[src/rtl/icms_pkg.sv]
// Shared scale constants and responder state encoding for the ARTAU radar link.
// The ARTAU side imports the same package so that both ends agree on range units.
package icms_pkg;

  localparam int DIST_W          = 32;
  localparam int DEF_M_PER_CYCLE = 15000;
  localparam int DEF_MAX_RANGE   = 1000000;

  typedef enum logic [1:0] {
    RESP_IDLE   = 2'd0,
    RESP_FLIGHT = 2'd1,
    RESP_ECHO   = 2'd2
  } resp_state_t;

endpackage

[src/rtl/rising_edge_detect.sv]
// One-bit rising edge detector. The previous value is registered, and the edge
// pulse is combinational: it is high in the same cycle the input goes high.
module rising_edge_detect (
  input  logic CLK,
  input  logic RST,
  input  logic sig_i,
  output logic edge_o
);

  logic prev_d, prev_q;

  always_comb begin
    prev_d = sig_i;
  end

  // NOTE: clocked state uses non-blocking (<=) so every flop samples pre-edge values.
  always_ff @(posedge CLK) begin
    if (RST) prev_q <= 1'b0;
    else     prev_q <= prev_d;
  end

  assign edge_o = sig_i & ~prev_q;

endmodule

[src/rtl/radar_echo_responder.sv]
// Target-side radar responder: returns an echo one round-trip time after each
// accepted trigger, and moves the target by closing_rate after every echo.
module radar_echo_responder
  import icms_pkg::*;
#(
  parameter int M_PER_CYCLE = DEF_M_PER_CYCLE,
  parameter int MAX_RANGE   = DEF_MAX_RANGE,
  parameter int ECHO_WIDTH  = 2
) (
  input  logic        CLK,
  input  logic        RST,
  input  logic        radar_pulse_trigger,
  input  logic        load_target,
  input  logic [31:0] target_range,
  input  logic [15:0] closing_rate,
  output logic        radar_echo,
  output logic        busy,
  output logic [31:0] current_range,
  output logic [7:0]  echo_count,
  output logic [7:0]  missed_count,
  output logic [1:0]  resp_state
);

  localparam int WCNT_W = (ECHO_WIDTH > 1) ? $clog2(ECHO_WIDTH) : 1;
  localparam logic [WCNT_W-1:0] WCNT_LAST = WCNT_W'(ECHO_WIDTH - 1);
  localparam logic [32:0]       M_STEP    = 33'(M_PER_CYCLE);
  localparam logic [31:0]       MAX_R     = 32'(MAX_RANGE);

  logic rise;

  rising_edge_detect u_trig_edge (
    .CLK    (CLK),
    .RST    (RST),
    .sig_i  (radar_pulse_trigger),
    .edge_o (rise)
  );

  resp_state_t        state_d, state_q;
  logic [31:0]        dist_d, dist_q;
  logic [32:0]        acc_d, acc_q;
  logic [WCNT_W-1:0]  wcnt_d, wcnt_q;
  logic               echo_d, echo_q;
  logic               busy_d, busy_q;
  logic [31:0]        range_d, range_q;
  logic [15:0]        rate_d, rate_q;
  logic [7:0]         echo_cnt_d, echo_cnt_q;
  logic [7:0]         missed_d, missed_q;

  logic signed [33:0] range_diff;
  logic [31:0]        range_sat;
  logic               echo_exit;
  logic               miss;

  always_comb begin
    // NOTE: every always_comb output gets a default first, so no path can infer a latch.
    state_d    = state_q;
    dist_d     = dist_q;
    acc_d      = acc_q;
    wcnt_d     = wcnt_q;
    echo_d     = echo_q;
    range_d    = range_q;
    rate_d     = rate_q;
    echo_cnt_d = echo_cnt_q;
    missed_d   = missed_q;
    echo_exit  = 1'b0;
    miss       = 1'b0;

    // Range minus signed closing rate, clamped to 0 .. 2^32-1.
    range_diff = $signed({2'b00, range_q}) - $signed({{18{rate_q[15]}}, rate_q});
    if (range_diff < 0)           range_sat = '0;
    else if (range_diff[32])      range_sat = '1;
    else                          range_sat = range_diff[31:0];

    unique case (state_q)
      RESP_IDLE: begin
        if (rise) begin
          if (range_q > MAX_R) begin
            miss = 1'b1;
          end else begin
            state_d = RESP_FLIGHT;
            dist_d  = range_q;
            acc_d   = M_STEP;
          end
        end
      end
      RESP_FLIGHT: begin
        miss = rise;
        if (acc_q >= {1'b0, dist_q}) begin
          state_d = RESP_ECHO;
          echo_d  = 1'b1;
          wcnt_d  = '0;
        end else begin
          acc_d = acc_q + M_STEP;
        end
      end
      RESP_ECHO: begin
        if (wcnt_q == WCNT_LAST) begin
          echo_exit  = 1'b1;
          state_d    = RESP_IDLE;
          echo_d     = 1'b0;
          echo_cnt_d = echo_cnt_q + 8'd1;
          range_d    = range_sat;
        end else begin
          wcnt_d = wcnt_q + 1'b1;
          miss   = rise;
        end
      end
      default: state_d = RESP_IDLE;
    endcase

    if (load_target) begin
      range_d = target_range;
      rate_d  = closing_rate;
    end

    // A trigger on the ECHO exit edge is accepted and flies with the updated range.
    if (echo_exit && rise) begin
      if (range_d > MAX_R) begin
        miss = 1'b1;
      end else begin
        state_d = RESP_FLIGHT;
        dist_d  = range_d;
        acc_d   = M_STEP;
      end
    end

    if (miss && (missed_q != 8'hFF)) missed_d = missed_q + 8'd1;

    busy_d = (state_d != RESP_IDLE);
  end

  always_ff @(posedge CLK) begin
    if (RST) begin
      state_q    <= RESP_IDLE;
      dist_q     <= '0;
      acc_q      <= '0;
      wcnt_q     <= '0;
      echo_q     <= 1'b0;
      busy_q     <= 1'b0;
      range_q    <= '0;
      rate_q     <= '0;
      echo_cnt_q <= '0;
      missed_q   <= '0;
    end else begin
      state_q    <= state_d;
      dist_q     <= dist_d;
      acc_q      <= acc_d;
      wcnt_q     <= wcnt_d;
      echo_q     <= echo_d;
      busy_q     <= busy_d;
      range_q    <= range_d;
      rate_q     <= rate_d;
      echo_cnt_q <= echo_cnt_d;
      missed_q   <= missed_d;
    end
  end

  assign radar_echo    = echo_q;
  assign busy          = busy_q;
  assign current_range = range_q;
  assign echo_count    = echo_cnt_q;
  assign missed_count  = missed_q;
  assign resp_state    = state_q;

endmodule

[config.mk]
export PLATFORM = asap7
export DESIGN_NAME = radar_echo_responder
export DESIGN_NICKNAME = d
export VERILOG_FILES = /design/src/rtl/icms_pkg.sv /design/src/rtl/rising_edge_detect.sv /design/src/rtl/radar_echo_responder.sv
export SDC_FILE = /design/constraint.sdc
export NUM_CORES = 1
export LEC_CHECK = 0
export BUFFER_PORTS_ARGS = -buffer_cell BUFx2_ASAP7_75t_R
export CELL_PAD_IN_SITES_DETAIL_PLACEMENT = 1
export CELL_PAD_IN_SITES_GLOBAL_PLACEMENT = 1
export CORE_MARGIN = 2
export CORE_UTILIZATION = 39
export CORNER = TC
export DETAILED_ROUTE_END_ITERATION = 12
export PLACE_DENSITY = 0.73
export SLEW_MARGIN = 10
export SYNTH_ARGS = -nofsm -noshare
export SYNTH_HDL_FRONTEND = slang
export SYNTH_SLANG_ARGS = --single-unit
[constraint.sdc]
# times in ps, capacitances in fF
create_clock -name CLK -period 620 [get_ports CLK]
set_input_delay 186 -clock CLK [delete_from_list [all_inputs] [get_ports CLK]]
set_output_delay 186 -clock CLK [all_outputs]
set_load 0.5 [all_outputs]
Word-level counts from Yosys, hierarchy flattened
Cells that the tools add are included.
{"block": "totals", "mem_bits_ro": 0, "n_memories": 0, "output_inout_bits": 52, "word_cells": 72, "input_bits": 52, "ram_bits": 0, "latchBits": 0, "reg_bits": 135}
{"block": "classes", "order_cmp": 4, "n_mux": 37, "bitwise": 2, "eq_ne": 5, "n_shift": 0, "div": 0, "reduce_logical": 8, "multipliers": 0, "add_sub_neg": 5}
{"op": "$mux W32", "n": 10}
{"op": "$mux W33", "n": 5}
{"op": "$pmux W33 S2", "n": 1}
{"op": "$gt A32 B20 Y1 const B", "n": 2}
{"op": "$lt A34 B1 Y1 const B", "n": 1}
{"op": "$sub A33 B16 Y34", "n": 1}
{"op": "$add A33 B14 Y33 const B", "n": 1}
{"op": "$ge A33 B32 Y1", "n": 1}
{"op": "$add A8 B1 Y8 const B", "n": 2}
{"op": "$mux W2", "n": 6}
{"op": "$mux W1", "n": 11}
{"op": "$ne A8 B8 Y1 const B", "n": 1}
{"op": "$pmux W2 S3", "n": 1}
{"op": "$ne A2 B2 Y1 const B", "n": 2}
{"op": "$pmux W1 S2", "n": 2}
{"op": "$reduce_and A2 Y1", "n": 2}
{"op": "$reduce_bool A2 Y1", "n": 2}
{"op": "$pmux W1 S3", "n": 1}
{"op": "$reduce_and A3 Y1", "n": 1}
{"op": "$eq A2 B1 Y1 const B", "n": 1}
{"op": "$eq A2 B2 Y1 const B", "n": 1}
{"op": "$logic_and A1 B1 Y1", "n": 2}
{"op": "$logic_not A2 Y1", "n": 1}
{"op": "$add A1 B1 Y1 const B", "n": 1}
{"op": "other kinds (2)", "n": 2}

Longest topological paths before layout
Gate-level depths: netlist of the first run.
{"block": "logic_depth", "depth_word": 10, "mapped_depth": 19, "ltp_nobuf": 17}

By module
A second synthesis of the first run with hierarchy kept.
{"block": "hier_totals", "hier_cells": 1239, "hier_area_um2": 149.299}
{"module": "radar_echo_responder", "area_per_inst_um2": 148.658, "cells_each": 1235, "instances": 1}
{"module": "rising_edge_detect", "area_per_inst_um2": 0.642, "cells_each": 4, "instances": 1}

Least setup slack after synthesis of the first run
No wires, ideal clock.
{"block": "synth_path", "path_type": "register -> register", "start": "reg range_q[0], in the netlist current_range[0]", "end": "reg dist_q[21]", "arrival_ps": 605.3, "period_less_slack_ps": 620.3, "required_time_ps": 605.0, "stages_incl_launch_ff": 20, "slack_ps": -0.3, "cell_sequence": "DFFHQNx1 > INVx1 > OR2x2 > FAx1 > INVx1 > MAJx2 > MAJx2 > AO21x2 > AO211x2 > AO21x1 > BUFx6f > AND2x4 > AO21x1 > AO22x1 > OR4x1 > AO211x2 > NAND3x2 > AND3x4 > BUFx12f > AND2x4"}
{"block": "synth_between", "elab_chain_cells": 9}
{"item": "start, declared", "line_no": "radar_echo_responder.sv:44", "text": "logic [31:0] range_d, range_q;"}
{"item": "start signal, assigned", "line_no": "radar_echo_responder.sv:151", "text": "range_q <= range_d;"}
{"item": "$sub A33 B16 Y34", "line_no": "radar_echo_responder.sv:69", "text": "range_diff = $signed({2'b00, range_q}) - $signed({{18{rate_q[15]}}, rate_q});"}
{"item": "$lt A34 B1 Y1 or $mux W32 (tied branches)", "line_no": "radar_echo_responder.sv:70, radar_echo_responder.sv:71"}
{"item": "$mux W32", "line_no": "radar_echo_responder.sv:70", "text": "if (range_diff < 0) range_sat = '0;"}
{"item": "$mux W32", "line_no": "radar_echo_responder.sv:97", "text": "if (wcnt_q == WCNT_LAST) begin"}
{"item": "$mux W32", "line_no": "radar_echo_responder.sv:74", "text": "unique case (state_q)"}
{"item": "$mux W32", "line_no": "radar_echo_responder.sv:111", "text": "if (load_target) begin"}
{"item": "$gt A32 B20 Y1", "line_no": "radar_echo_responder.sv:118", "text": "if (range_d > MAX_R) begin"}
{"item": "$mux W32", "line_no": "radar_echo_responder.sv:118"}
{"item": "$mux W32 *", "line_no": "radar_echo_responder.sv:117", "text": "if (echo_exit && rise) begin"}
{"item": "end signal, assigned", "line_no": "radar_echo_responder.sv:146", "text": "dist_q <= dist_d;"}
{"item": "end, declared", "line_no": "radar_echo_responder.sv:39", "text": "logic [31:0] dist_d, dist_q;"}
Mark *: on every way between the ends. The rest lies on a longest branch, timed or not.
A chain may end at the register's enable or synchronous reset.

Final worst setup path of the first run
{"block": "layout_path", "start": "reg rate_q[12]", "end": "reg state_q[0], in the netlist resp_state[0]"}
{"block": "layout_between", "elab_chain_cells": 9}
{"item": "start, declared", "line_no": "radar_echo_responder.sv:45", "text": "logic [15:0] rate_d, rate_q;"}
{"item": "start signal, assigned", "line_no": "radar_echo_responder.sv:152", "text": "rate_q <= rate_d;"}
{"item": "$sub A33 B16 Y34 *", "line_no": "radar_echo_responder.sv:69"}
{"item": "$lt A34 B1 Y1 or $mux W32 (tied branches)", "line_no": "radar_echo_responder.sv:70, radar_echo_responder.sv:71"}
{"item": "$mux W32 *", "line_no": "radar_echo_responder.sv:70"}
{"item": "$mux W32 *", "line_no": "radar_echo_responder.sv:97"}
{"item": "$mux W32 *", "line_no": "radar_echo_responder.sv:74"}
{"item": "$mux W32 *", "line_no": "radar_echo_responder.sv:111"}
{"item": "$gt A32 B20 Y1 *", "line_no": "radar_echo_responder.sv:118"}
{"item": "$mux W2 *", "line_no": "radar_echo_responder.sv:118"}
{"item": "$mux W2 *", "line_no": "radar_echo_responder.sv:117"}
{"item": "end signal, assigned", "line_no": "radar_echo_responder.sv:145", "text": "state_q <= state_d;"}
{"item": "end, declared", "line_no": "radar_echo_responder.sv:38", "text": "resp_state_t state_d, state_q;"}
Marked as above.

==> summary.txt, run 1 <==
Outcome -> completed
Area delta synth->final -> 14.74%
Pwr/cell area -> 4687 nW/µm²
TritonCTS buffer count -> 17
WL M4 -> 289 µm
Area of the die -> 561.3 µm²
Share of cells above drive strength 1 -> 45.71%
DP HPWL -> 3085 µm
Worst setup SP type -> register
Post-Layout Inst Area -> 173.5 µm²
RD Place Congestion -> 0.5890
Ys Warns -> 1
Layout Skew -> 8.061 ps
Placed Area -> 163.8 µm²
Netlist cell types -> 51
DR pass1 iterations -> 4
Clk Latency, worst-skew pair -> 89 ps
# Max-Cap Violations -> 0
Seq/Total Area, Yosys -> 26.03%
CP max-delay cell -> DFFHQNx1
TritonCTS clock tree -> done
Largest net degree at the start of global routing -> 52
Pre-CTS setup slack -> 9.687 ps
Data arrival, critical path -> 687 ps
H-tree depth -> 4
Worst Path Max Fanout -> 8
CTS sink count -> 135
Peak Freq -> 1626 MHz
Crit path kind -> register to register
Core area -> 381.1 µm²
Initial Util -> 39.68%
Vias in the first global route -> 11170
DR WL M3 -> 2048 µm
Pleak -> 0.1661 µW
1st-iter DRT viols -> 235
Die span in x -> 23.69 µm
Post-Syn Area -> 151.2 µm²
WL/cell -> 2.590 µm
Antenna Cells -> 0
I/O pins -> 104
Largest area contributor in the netlist -> DFFHQNx1
Peak VDD IR -> 1.766 mV
# setup viols final -> 0
Max-slew violation count -> 0
First-pass GRT wire length -> 6003 µm
Post-synth ARST share -> 0%
Largest cells by area after synthesis -> DFFHQNx1 26%, XNOR2x2 6.4%, OA211x2 4.9%
Crit path required time -> 692 ps
Final worst-path setup slack -> 5.004 ps
Commonest non-fill, non-tap cell in the layout -> DFFHQNx1
Residual DRC count -> 0
Port bufs -> 103
Hold Crit Class -> register to register
GRT Overall Usage -> 8.305%
Critical path capture point type -> register
Vias/cell -> 7.723
Row cnt -> 72
Global route overflow -> 0
Worst path top cell family by delay -> simple AND/OR/NAND/NOR gates
Critical-path cell list -> XNOR2x2, AND2x2, AO32x1, BUFx3, AOI22x1, AND4x2, OR2x2, AO31x2, AO22x1, AND5x2, AND5x2, AO211x2, NAND3x2, BUFx6f, NAND2x2, OA21x2
Fin Hold WS -> 63.04 ps
Hold Vio Cnt, Final -> 0
Fin crit period -> 615.0 ps
Synth Instances -> 1248
Wirelength, routed -> 4027 µm
Post-layout nets -> 1451
Top cell by count, worst path -> AND5x2
Wl on M2 -> 1605 µm
Ys flop type -> DFFHQNx1
Syn Nets -> 1301
Antenna-violating nets left -> 0
Slew HR -> 23.55%
Slew @ Worst Pin -> 244.7 ps
Commonest cells after routing, fill and taps aside -> 134 x DFFHQNx1, 130 x INVx1, 104 x BUFx2
Post-synthesis register bit count -> 135
RSZ-0062 raised after global routing -> true
Fill cells -> 2562
Die height -> 23.69 µm
Top-area cell type share of the netlist area -> 26.03%
Worst path bufs/invs -> 2
CTS Buffer Depth -> 2
Tcrit/Tclk final -> 99.19%
Root Driver -> BUFx4
Total number of vias -> 12010
Crit path largest cell delay -> 68 ps
CTS clock-pin slew for the worst setup and hold paths -> 18 ps
Syn avg cell area -> 0.1212 µm²
## flip-flops by register name (all words and copies together) (netlist names)
| signal | count |
|---|---|
| rate_q | 16 |
| radar_echo | 1 |
| dist_q | 32 |
| resp_state | 2 |
| echo_count | 8 |
| acc_q | 33 |
| current_range | 32 |
| u_trig_edge.prev_q | 1 |
| wcnt_q | 1 |
| missed_count | 8 |
| busy | 1 |
## final timing paths
check	from	to	slack, ps	cells past startpoint
worst max-delay path	rate_q[12]	resp_state[0]	5	16
worst min-delay path	missed_count[7]	missed_count[7]	63	1
worst max register to register	rate_q[12]	resp_state[0]	5	16
worst min register to register	missed_count[7]	missed_count[7]	63	1
## final cells by class
cell class                 instances  area, µm²  area share (%)
tap                              144      4.199           2.420
clock inverter                    13      1.735          0.9999
timing repair buffer             198      16.48           9.495
inverter                         139      6.240           3.596
multi-input combinational        907      101.2           58.35
sequential                       135      39.38           22.70
clock buffer                      19      4.243           2.445
## worst reg2reg max path, stage by stage (launching register included)
cell      delay (ps)
DFFHQNx1          68
XNOR2x2           47
AND2x2            23
AO32x1            32
BUFx3             23
AOI22x1           22
AND4x2            53
OR2x2             43
AO31x2            33
AO22x1            33
AND5x2            40
AND5x2            44
AO211x2           32
NAND3x2           22
BUFx6f            30
NAND2x2           22
OA21x2            33
## Yosys cell counts (6+ instances only)
| cell | count |
|---|---|
| INVx1 | 133 |
| AO22x1 | 26 |
| OA31x2 | 6 |
| MAJx2 | 8 |
| OA21x2 | 59 |
| OR4x1 | 10 |
| AO21x1 | 76 |
| AND2x4 | 12 |
| AO221x1 | 11 |
| AND3x1 | 58 |
| BUFx2 | 54 |
| AO211x2 | 7 |
| NOR3x1 | 11 |
| OA211x2 | 64 |
| OR5x1 | 9 |
| AO32x1 | 8 |
| NAND2x1 | 64 |
| AND2x2 | 79 |
| AOI211x1 | 10 |
| XOR2x2 | 14 |
| AND5x1 | 12 |
| DFFHQNx1 | 135 |
| NOR2x1 | 55 |
| OAI21x1 | 16 |
| AOI21x1 | 40 |
| BUFx3 | 11 |
| OR3x1 | 50 |
| OR2x2 | 65 |
| AND4x1 | 36 |
| XNOR2x2 | 60 |
## per-stage QoR
step | setup TNS [ps] | instances | util (%) | power (µW)
6_report | 0 | 1555 | 45.53 | 813.3
5_1_grt | -134.7 | 1555 | 45.53 | 834.5
4_1_cts | 0 | 1527 | 44.56 | 806.7
3_5_place_dp | 0 | 1495 | 42.99 | 527.6
3_3_place_gp | 0 | 1495 | 42.99 | 526.1
2_1_floorplan | 0 | 1248 | - | 484.1
## layer usage
metal | vias to the layer above | part of all wire (%) | track usage, %
M6 | 0 | 0 | 0
M1 | 4667 | - | -
M5 | 2 | 2.1 | 1.471
M7 | - | 0 | 0
M4 | 85 | 7.2 | 2.568
M2 | 6760 | 40 | 18.67
M3 | 496 | 51 | 17.36
## power breakdown
| group | total, µW | internal (µW) | switching, µW |
|---|---|---|---|
| Sequential | 283 | 270 | 13.0 |
| Clock | 285 | 157 | 128 |
| Combinational | 245 | 132 | 114 |
| Total | 813 | 559 | 254 |
## what timing repair did
item | CTS | global route
setup buffers | 0 | 21
cloned | 0 | 7
hold buffers | 0 | 0
resized for setup | 0 | 20
pin swaps | 1 | 39
endpoints found under the setup margin | 1 | 49
## logic make-up after synthesis
group / count (synthesis) / share of synthesized area (%)
AO/OA/AOI/OAI: 348 / 27.37
flip-flops: 135 / 26.03
AND/OR/NAND/NOR: 471 / 29.83
adder cells (fa/ha/maj): 9 / 0.8292
buffers and inverters: 210 / 7.973
XOR/XNOR: 75 / 7.964
Note: power is estimated with default switching activity, not from simulation.
==> inputs of run 2 (changes only) <==
ABC_AREA = 1   (was unset)
CORE_MARGIN = unset   (was 2)
==> run 2 against run 1 <==
Compared with the run above:
- first-iteration DRC count fell by 28%
- sequential cell count did not move
- non-clock buffer count rose by 3
- clock-buffer cell count rose by 5
- wire length rose by 6.5%
- critical path type unchanged
- final cell count rose by 18%
- utilization fell by 0.18 points
- largest cell class unchanged
- via count rose by 7.1%
==> summary.txt, run 2 <==
Outcome -> completed
Hold Crit Class -> register to register
Worst Path Max Fanout -> 7
Multi-input logic area -> 111.6 µm²
# Max-Cap Violations -> 0
Port bufs -> 103
Worst R2R End -> acc_q[1]
CTS clock-pin slew for the worst setup and hold paths -> 18 ps
Top reg by flops -> acc_q
Clk Latency, worst-skew pair -> 89 ps
Pwr/cell area -> 4654 nW/µm²
Slew @ Worst Pin -> 161.4 ps
Final Non-Filler Cells -> 1839
FF-to-FF path depth -> 23
Fin Hold WS -> 54.81 ps
Max-slew violation count -> 0
Fin crit period -> 617.3 ps
DR pass1 iterations -> 4
Pleak -> 0.1790 µW
Reg-to-reg startpoint -> rate_q[15]
Syn Nets -> 1552
Ys flop type -> DFFHQNx1
Root Driver -> BUFx4
Share of cells above drive strength 1 -> 32.90%
TritonCTS clock tree -> done
Switch share -> 34.03%
Largest net degree at the start of global routing -> 53
Register area -> 39.38 µm²
Sequential power share -> 31.2%
Die span in x -> 22.68 µm
Peak Freq -> 1620 MHz
Worst setup SP type -> register
I/O pins -> 104
Most frequent cells after synthesis -> 262 x INVx1, 178 x NAND2x1, 164 x NOR2x1
Global route overflow -> 0
Layout Skew -> 7.275 ps
# setup viols final -> 0
1st-iter DRT viols -> 169
Post-Syn Area -> 166.7 µm²
Logic pwr share -> 34.2%
Netlist cell types -> 44
Commonest non-fill, non-tap cell in the layout -> INVx1
Top-area cell type share of the netlist area -> 23.61%
Core area -> 423.3 µm²
Area of the die -> 514.2 µm²
Die height -> 22.68 µm
Peak VDD IR -> 2.015 mV
Residual DRC count -> 0
Tcrit/Tclk final -> 99.57%
Hold Vio Cnt, Final -> 0
WL/cell -> 2.332 µm
Row cnt -> 76
Crit path required time -> 700 ps
TritonCTS buffer count -> 17
Max reg flops -> 33
Critical path capture point type -> register
Slew HR -> 49.55%
Largest area contributor in the netlist -> DFFHQNx1
Vias in the first global route -> 12290
CTS Buffer Depth -> 2
DP HPWL -> 3324 µm
Commonest cells after routing, fill and taps aside -> 253 x INVx1, 175 x NAND2x1, 159 x NOR2x1
Net load switching power -> 304.1 µW
Initial Util -> 39.39%
Largest cells by area after synthesis -> DFFHQNx1 24%, NAND2x1 9.3%, NOR2x1 8.6%
Seq/Total Area, Yosys -> 23.61%
Wirelength, routed -> 4289 µm
Post-synth ARST share -> 0%
CTS sink count -> 135
H-tree depth -> 4
Inst Count DP -> 1744
CP Capture Point -> acc_q[1]
Data arrival, critical path -> 697 ps
Total number of vias -> 12860
Crit path kind -> register to register
Clock power frac -> 34.6%
Antenna-violating nets left -> 0
First-pass GRT wire length -> 6529 µm
Pint -> 589.3 µW
Post-synthesis register bit count -> 135
Antenna Cells -> 0
RSZ-0062 raised after global routing -> true
Synth Instances -> 1499
RD Place Congestion -> 0.6004
Ys Warns -> 1
GRT Overall Usage -> 10.17%
Count leader, synth -> INVx1
Critical path origin -> rate_q[15]
Area delta synth->final -> 15.15%
Fill cells -> 2940
Post-layout nets -> 1727
Reg-to-reg slack, setup -> 3 ps
Syn avg cell area -> 0.1112 µm²
Vias/cell -> 6.992
-- run 2: cell count changes after synthesis, moves of 62 or more --
| cell | delta |
|---|---|
| AOI21x1 | +79 |
| OAI21x1 | +83 |
| OR2x2 | -62 |
| INVx1 | +129 |
| NAND2x1 | +114 |
| NOR2x1 | +109 |
-- run 2: cell type report --
class                   instances  share of cell area (%)
flip-flops and latches        135                   20.51
repair buffers                201                   9.235
well taps                     152                   2.309
repair inverters                3                  0.1215
clock inverters                 8                  0.6228
inverters                     270                   6.319
multi-input cells            1046                   58.11
clock buffers                  24                   2.772
-- run 2: worst min-delay path by stage --
| stage | slack, ps | start | end | cells after the start |
|---|---|---|---|---|
| 5_1_grt | 56 | missed_count[7] | missed_count[7] | 1 |
| 4_1_cts | 55 | missed_count[7] | missed_count[7] | 1 |
| 2_1_floorplan | 52 | missed_count[7] | missed_count[7] | 1 |
| 6_report | 55 | missed_count[7] | missed_count[7] | 1 |
| 3_5_place_dp | 55 | missed_count[7] | missed_count[7] | 1 |
| 3_3_place_gp | 53 | missed_count[7] | missed_count[7] | 1 |
-- run 2: metrics by stage --
step | setup TNS [ps] | worst slack (ps) | power, µW | utilization [%] | area [µm²]
2_1_floorplan | 0 | 21.29 | 524.9 | - | 166.7
3_5_place_dp | -992.2 | -25.67 | 567.4 | 42.05 | 178.0
3_3_place_gp | -579.6 | -16.73 | 565.0 | 42.05 | 178.0
5_1_grt | -528.1 | -17.13 | 918.4 | 45.35 | 192.0
6_report | 0 | 2.658 | 893.5 | 45.35 | 192.0
4_1_cts | 0 | 0.1730 | 883.3 | 44.28 | 187.4
-- run 2: layer usage --
| layer | global-route usage (%) | up-vias | wire, µm |
|---|---|---|---|
| M1 | - | 5100 | - |
| M7 | 0 | - | 0 |
| M4 | 2.048 | 95 | 251 |
| M5 | 2.183 | 0 | 88 |
| M2 | 22.93 | 7155 | 1720 |
| M3 | 21.83 | 509 | 2228 |
| M6 | 0 | 0 | 0 |
-- run 2: repair_timing --
action                                  CTS  global route
endpoints found under the setup margin   68            71
hold endpoints to repair                  0             0
resized for setup                        29            19
setup buffers                            17            38
hold buffers                              0             0
pin swaps                                31            34
gates cloned                              6             3
-- run 2: critical path: stages, from the launching register on --
cell and delay [ps]:
DFFHQNx2 81, BUFx6f 34, XOR2x2 41, NOR2x1 16
AND2x2 26, NAND2x2 18, NOR2x2 16, BUFx3 21
OAI21x1 14, AOI21x1 22, BUFx6f 27, OAI21x1 16
AOI21x1 13, OAI21x1 30, NOR2x1 27, NAND2x1 26
NOR3x1 17, NOR2x1 20, NOR2x2 19, NOR3x2 18
NOR2x2 22, NAND2x2 30, BUFx6f 35, NOR2x2 12
-- run 2: cells by family after synthesis --
logic type      after synthesis  synth area share, %
simple gates                571                32.52
flops                       135                23.61
fa+ha+maj                     4               0.3585
xor+xnor                     81                7.827
compound gates              390                25.76
buf+inv                     318                9.917
-- run 2: power groups by stage --
stage               clock network [µW]  registers [µW]  logic, µW
CTS                                312             279        292
global placement                     0             287        278
global route                       321             279        318
floorplan                            0             286        239
detailed placement                   0             287        280
finish                             309             279        306
==> inputs of run 3 (changes only) <==
ABC_CLOCK_PERIOD_IN_PS = 620   (was unset)
PLACE_DENSITY = 0.78   (was 0.73)
==> run 3 against run 2 <==
Compared with the run above:
- critical path depth rose by 3
- die area is the same
- combinational power is essentially flat
- the run now ends with negative setup slack unresolved
- register-to-register slack got worse by 5 ps
==> summary.txt, run 3 (same netlist as run 2, synthesis figures left out) <==
Outcome -> finished, violations left
Failing checks -> negative setup slack
CTS Hold Bufs -> 0
DP HPWL -> 3304 µm
Hold Vio Cnt, Final -> 0
Port bufs -> 103
Register area -> 39.37 µm²
Residual DRC count -> 0
CP max-delay cell -> DFFHQNx1
Hold Crit Class -> register to register
DR WL M3 -> 2172 µm
WL/cell -> 2.275 µm
Layout Skew -> 7.176 ps
Multi-input logic area -> 111.3 µm²
Initial Util -> 39.39%
Worst setup SP type -> register
Die span in x -> 22.68 µm
Vias/cell -> 6.902
CTS sink count -> 135
Top reg by flops -> acc_q
Global route overflow -> 0
Antenna-violating nets left -> 0
Slew HR -> 33.37%
Tcrit/Tclk final -> 100.4%
Final Non-Filler Cells -> 1837
Data arrival, critical path -> 701 ps
RD Place Congestion -> 0.5928
# Max-Cap Violations -> 0
Fin crit period -> 622.4 ps
CTS Buffer Depth -> 2
Peak VDD IR -> 1.735 mV
DR pass1 iterations -> 4
# setup viols final -> 7
TritonCTS buffer count -> 17
Vias in the first global route -> 12190
Commonest cells after routing, fill and taps aside -> 255 x INVx1, 175 x NAND2x1, 162 x NOR2x1
Top cell by count, worst path -> OAI21x1
Die height -> 22.68 µm
Total number of vias -> 12680
Worst Path Max Fanout -> 8
Antenna Cells -> 0
Inst Count DP -> 1763
Post-layout nets -> 1725
Pleak -> 0.1778 µW
H-tree depth -> 4
Root Driver -> BUFx4
Peak Freq -> 1607 MHz
Max-slew violation count -> 0
Crit path required time -> 699 ps
1st-iter DRT viols -> 234
Row cnt -> 76
Largest net degree at the start of global routing -> 52
Final worst-path setup slack -> -2.395 ps
TritonCTS clock tree -> done
Core area -> 423.3 µm²
WL M4 -> 270 µm
Share of cells above drive strength 1 -> 32.34%
Pwr/cell area -> 4557 nW/µm²
GRT Overall Usage -> 9.761%
Slew @ Worst Pin -> 213.2 ps
I/O pins -> 104
Fill cells -> 2895
First-pass GRT wire length -> 6360 µm
Commonest non-fill, non-tap cell in the layout -> INVx1
Area of the die -> 514.2 µm²
Wl on M2 -> 1644 µm
Max reg flops -> 33
Wirelength, routed -> 4180 µm
TNS Setup -> -11.37 ps
Clk Latency, worst-skew pair -> 89 ps
Area delta synth->final -> 14.56%
Crit path largest cell delay -> 61 ps
Crit path kind -> register to register
RSZ-0062 raised after global routing -> true
CTS clock-pin slew for the worst setup and hold paths -> 17 ps
Critical path capture point type -> register
-- run 3: cell count changes in the layout (fill, tap and decap cells not counted), sizes merged --
cell / before / now
NAND2: 188 / 189
BUF: 225 / 219
INV: 279 / 282
-- run 3: cell type report --
| type | instances | share of cell area, % |
|---|---|---|
| Clock inverter | 12 | 0.8702 |
| Timing Repair Buffer | 199 | 9.206 |
| Multi-Input combinational cell | 1047 | 58.25 |
| Tap cell | 152 | 2.321 |
| Timing Repair inverter | 2 | 0.07634 |
| Inverter | 270 | 6.336 |
| Clock buffer | 20 | 2.328 |
| Sequential cell | 135 | 20.61 |
-- run 3: per-layer routing --
| layer | GRT usage (%) | share of wire (%) |
|---|---|---|
| M2 | 21.89 | 39 |
| M3 | 21.05 | 52 |
| M4 | 2.071 | 6.5 |
| M5 | 1.993 | 2.2 |
| M6 | 0 | 0 |
| M7 | 0 | 0 |
-- run 3: stage by stage --
step	util, %	worst slack [ps]	instance area (µm²)	power (µW)	hold slack (ps)
2_1_floorplan	-	21.29	166.7	524.9	52.04
3_3_place_gp	42.46	-6.625	179.7	566.9	53.06
3_5_place_dp	42.46	-21.55	179.7	569.5	53.78
4_1_cts	44.21	-0.1514	187.1	858.6	53.80
5_1_grt	45.12	-19.81	191.0	894.7	55.02
6_report	45.12	-2.395	191.0	870.3	53.42
-- run 3: critical path: cells and delay by family, from the launching register on --
family                 cells  cell delay (ps)
buffers and inverters      7              169
AO/OA/AOI/OAI              6              108
flip-flops                 1               61
XOR/XNOR                   1               42
AND/OR/NAND/NOR           12              221
-- run 3: power breakdown --
part | leakage, µW | switching, µW | internal [µW]
Sequential | 0.0299 | 10.2 | 267
Combinational | 0.140 | 171 | 133
Clock | 0.00832 | 126 | 163
Total | 0.178 | 307 | 563
-- run 3: timing repair --
item                                    4_1_cts  5_1_grt
cloned                                        1        6
gates resized for setup                      10       19
setup buffers                                 7       28
pin swaps                                     1       36
endpoints found under the setup margin       51       75
-- run 3: worst paths after layout --
path / depth (start not counted) / start / end / slack, ps
setup reg to reg: 26 / rate_q[15] / dist_q[24] / -2
hold reg to reg: 1 / missed_count[7] / missed_count[7] / 53
hold / removal: 1 / missed_count[7] / missed_count[7] / 53
setup / recovery: 26 / rate_q[15] / dist_q[24] / -2
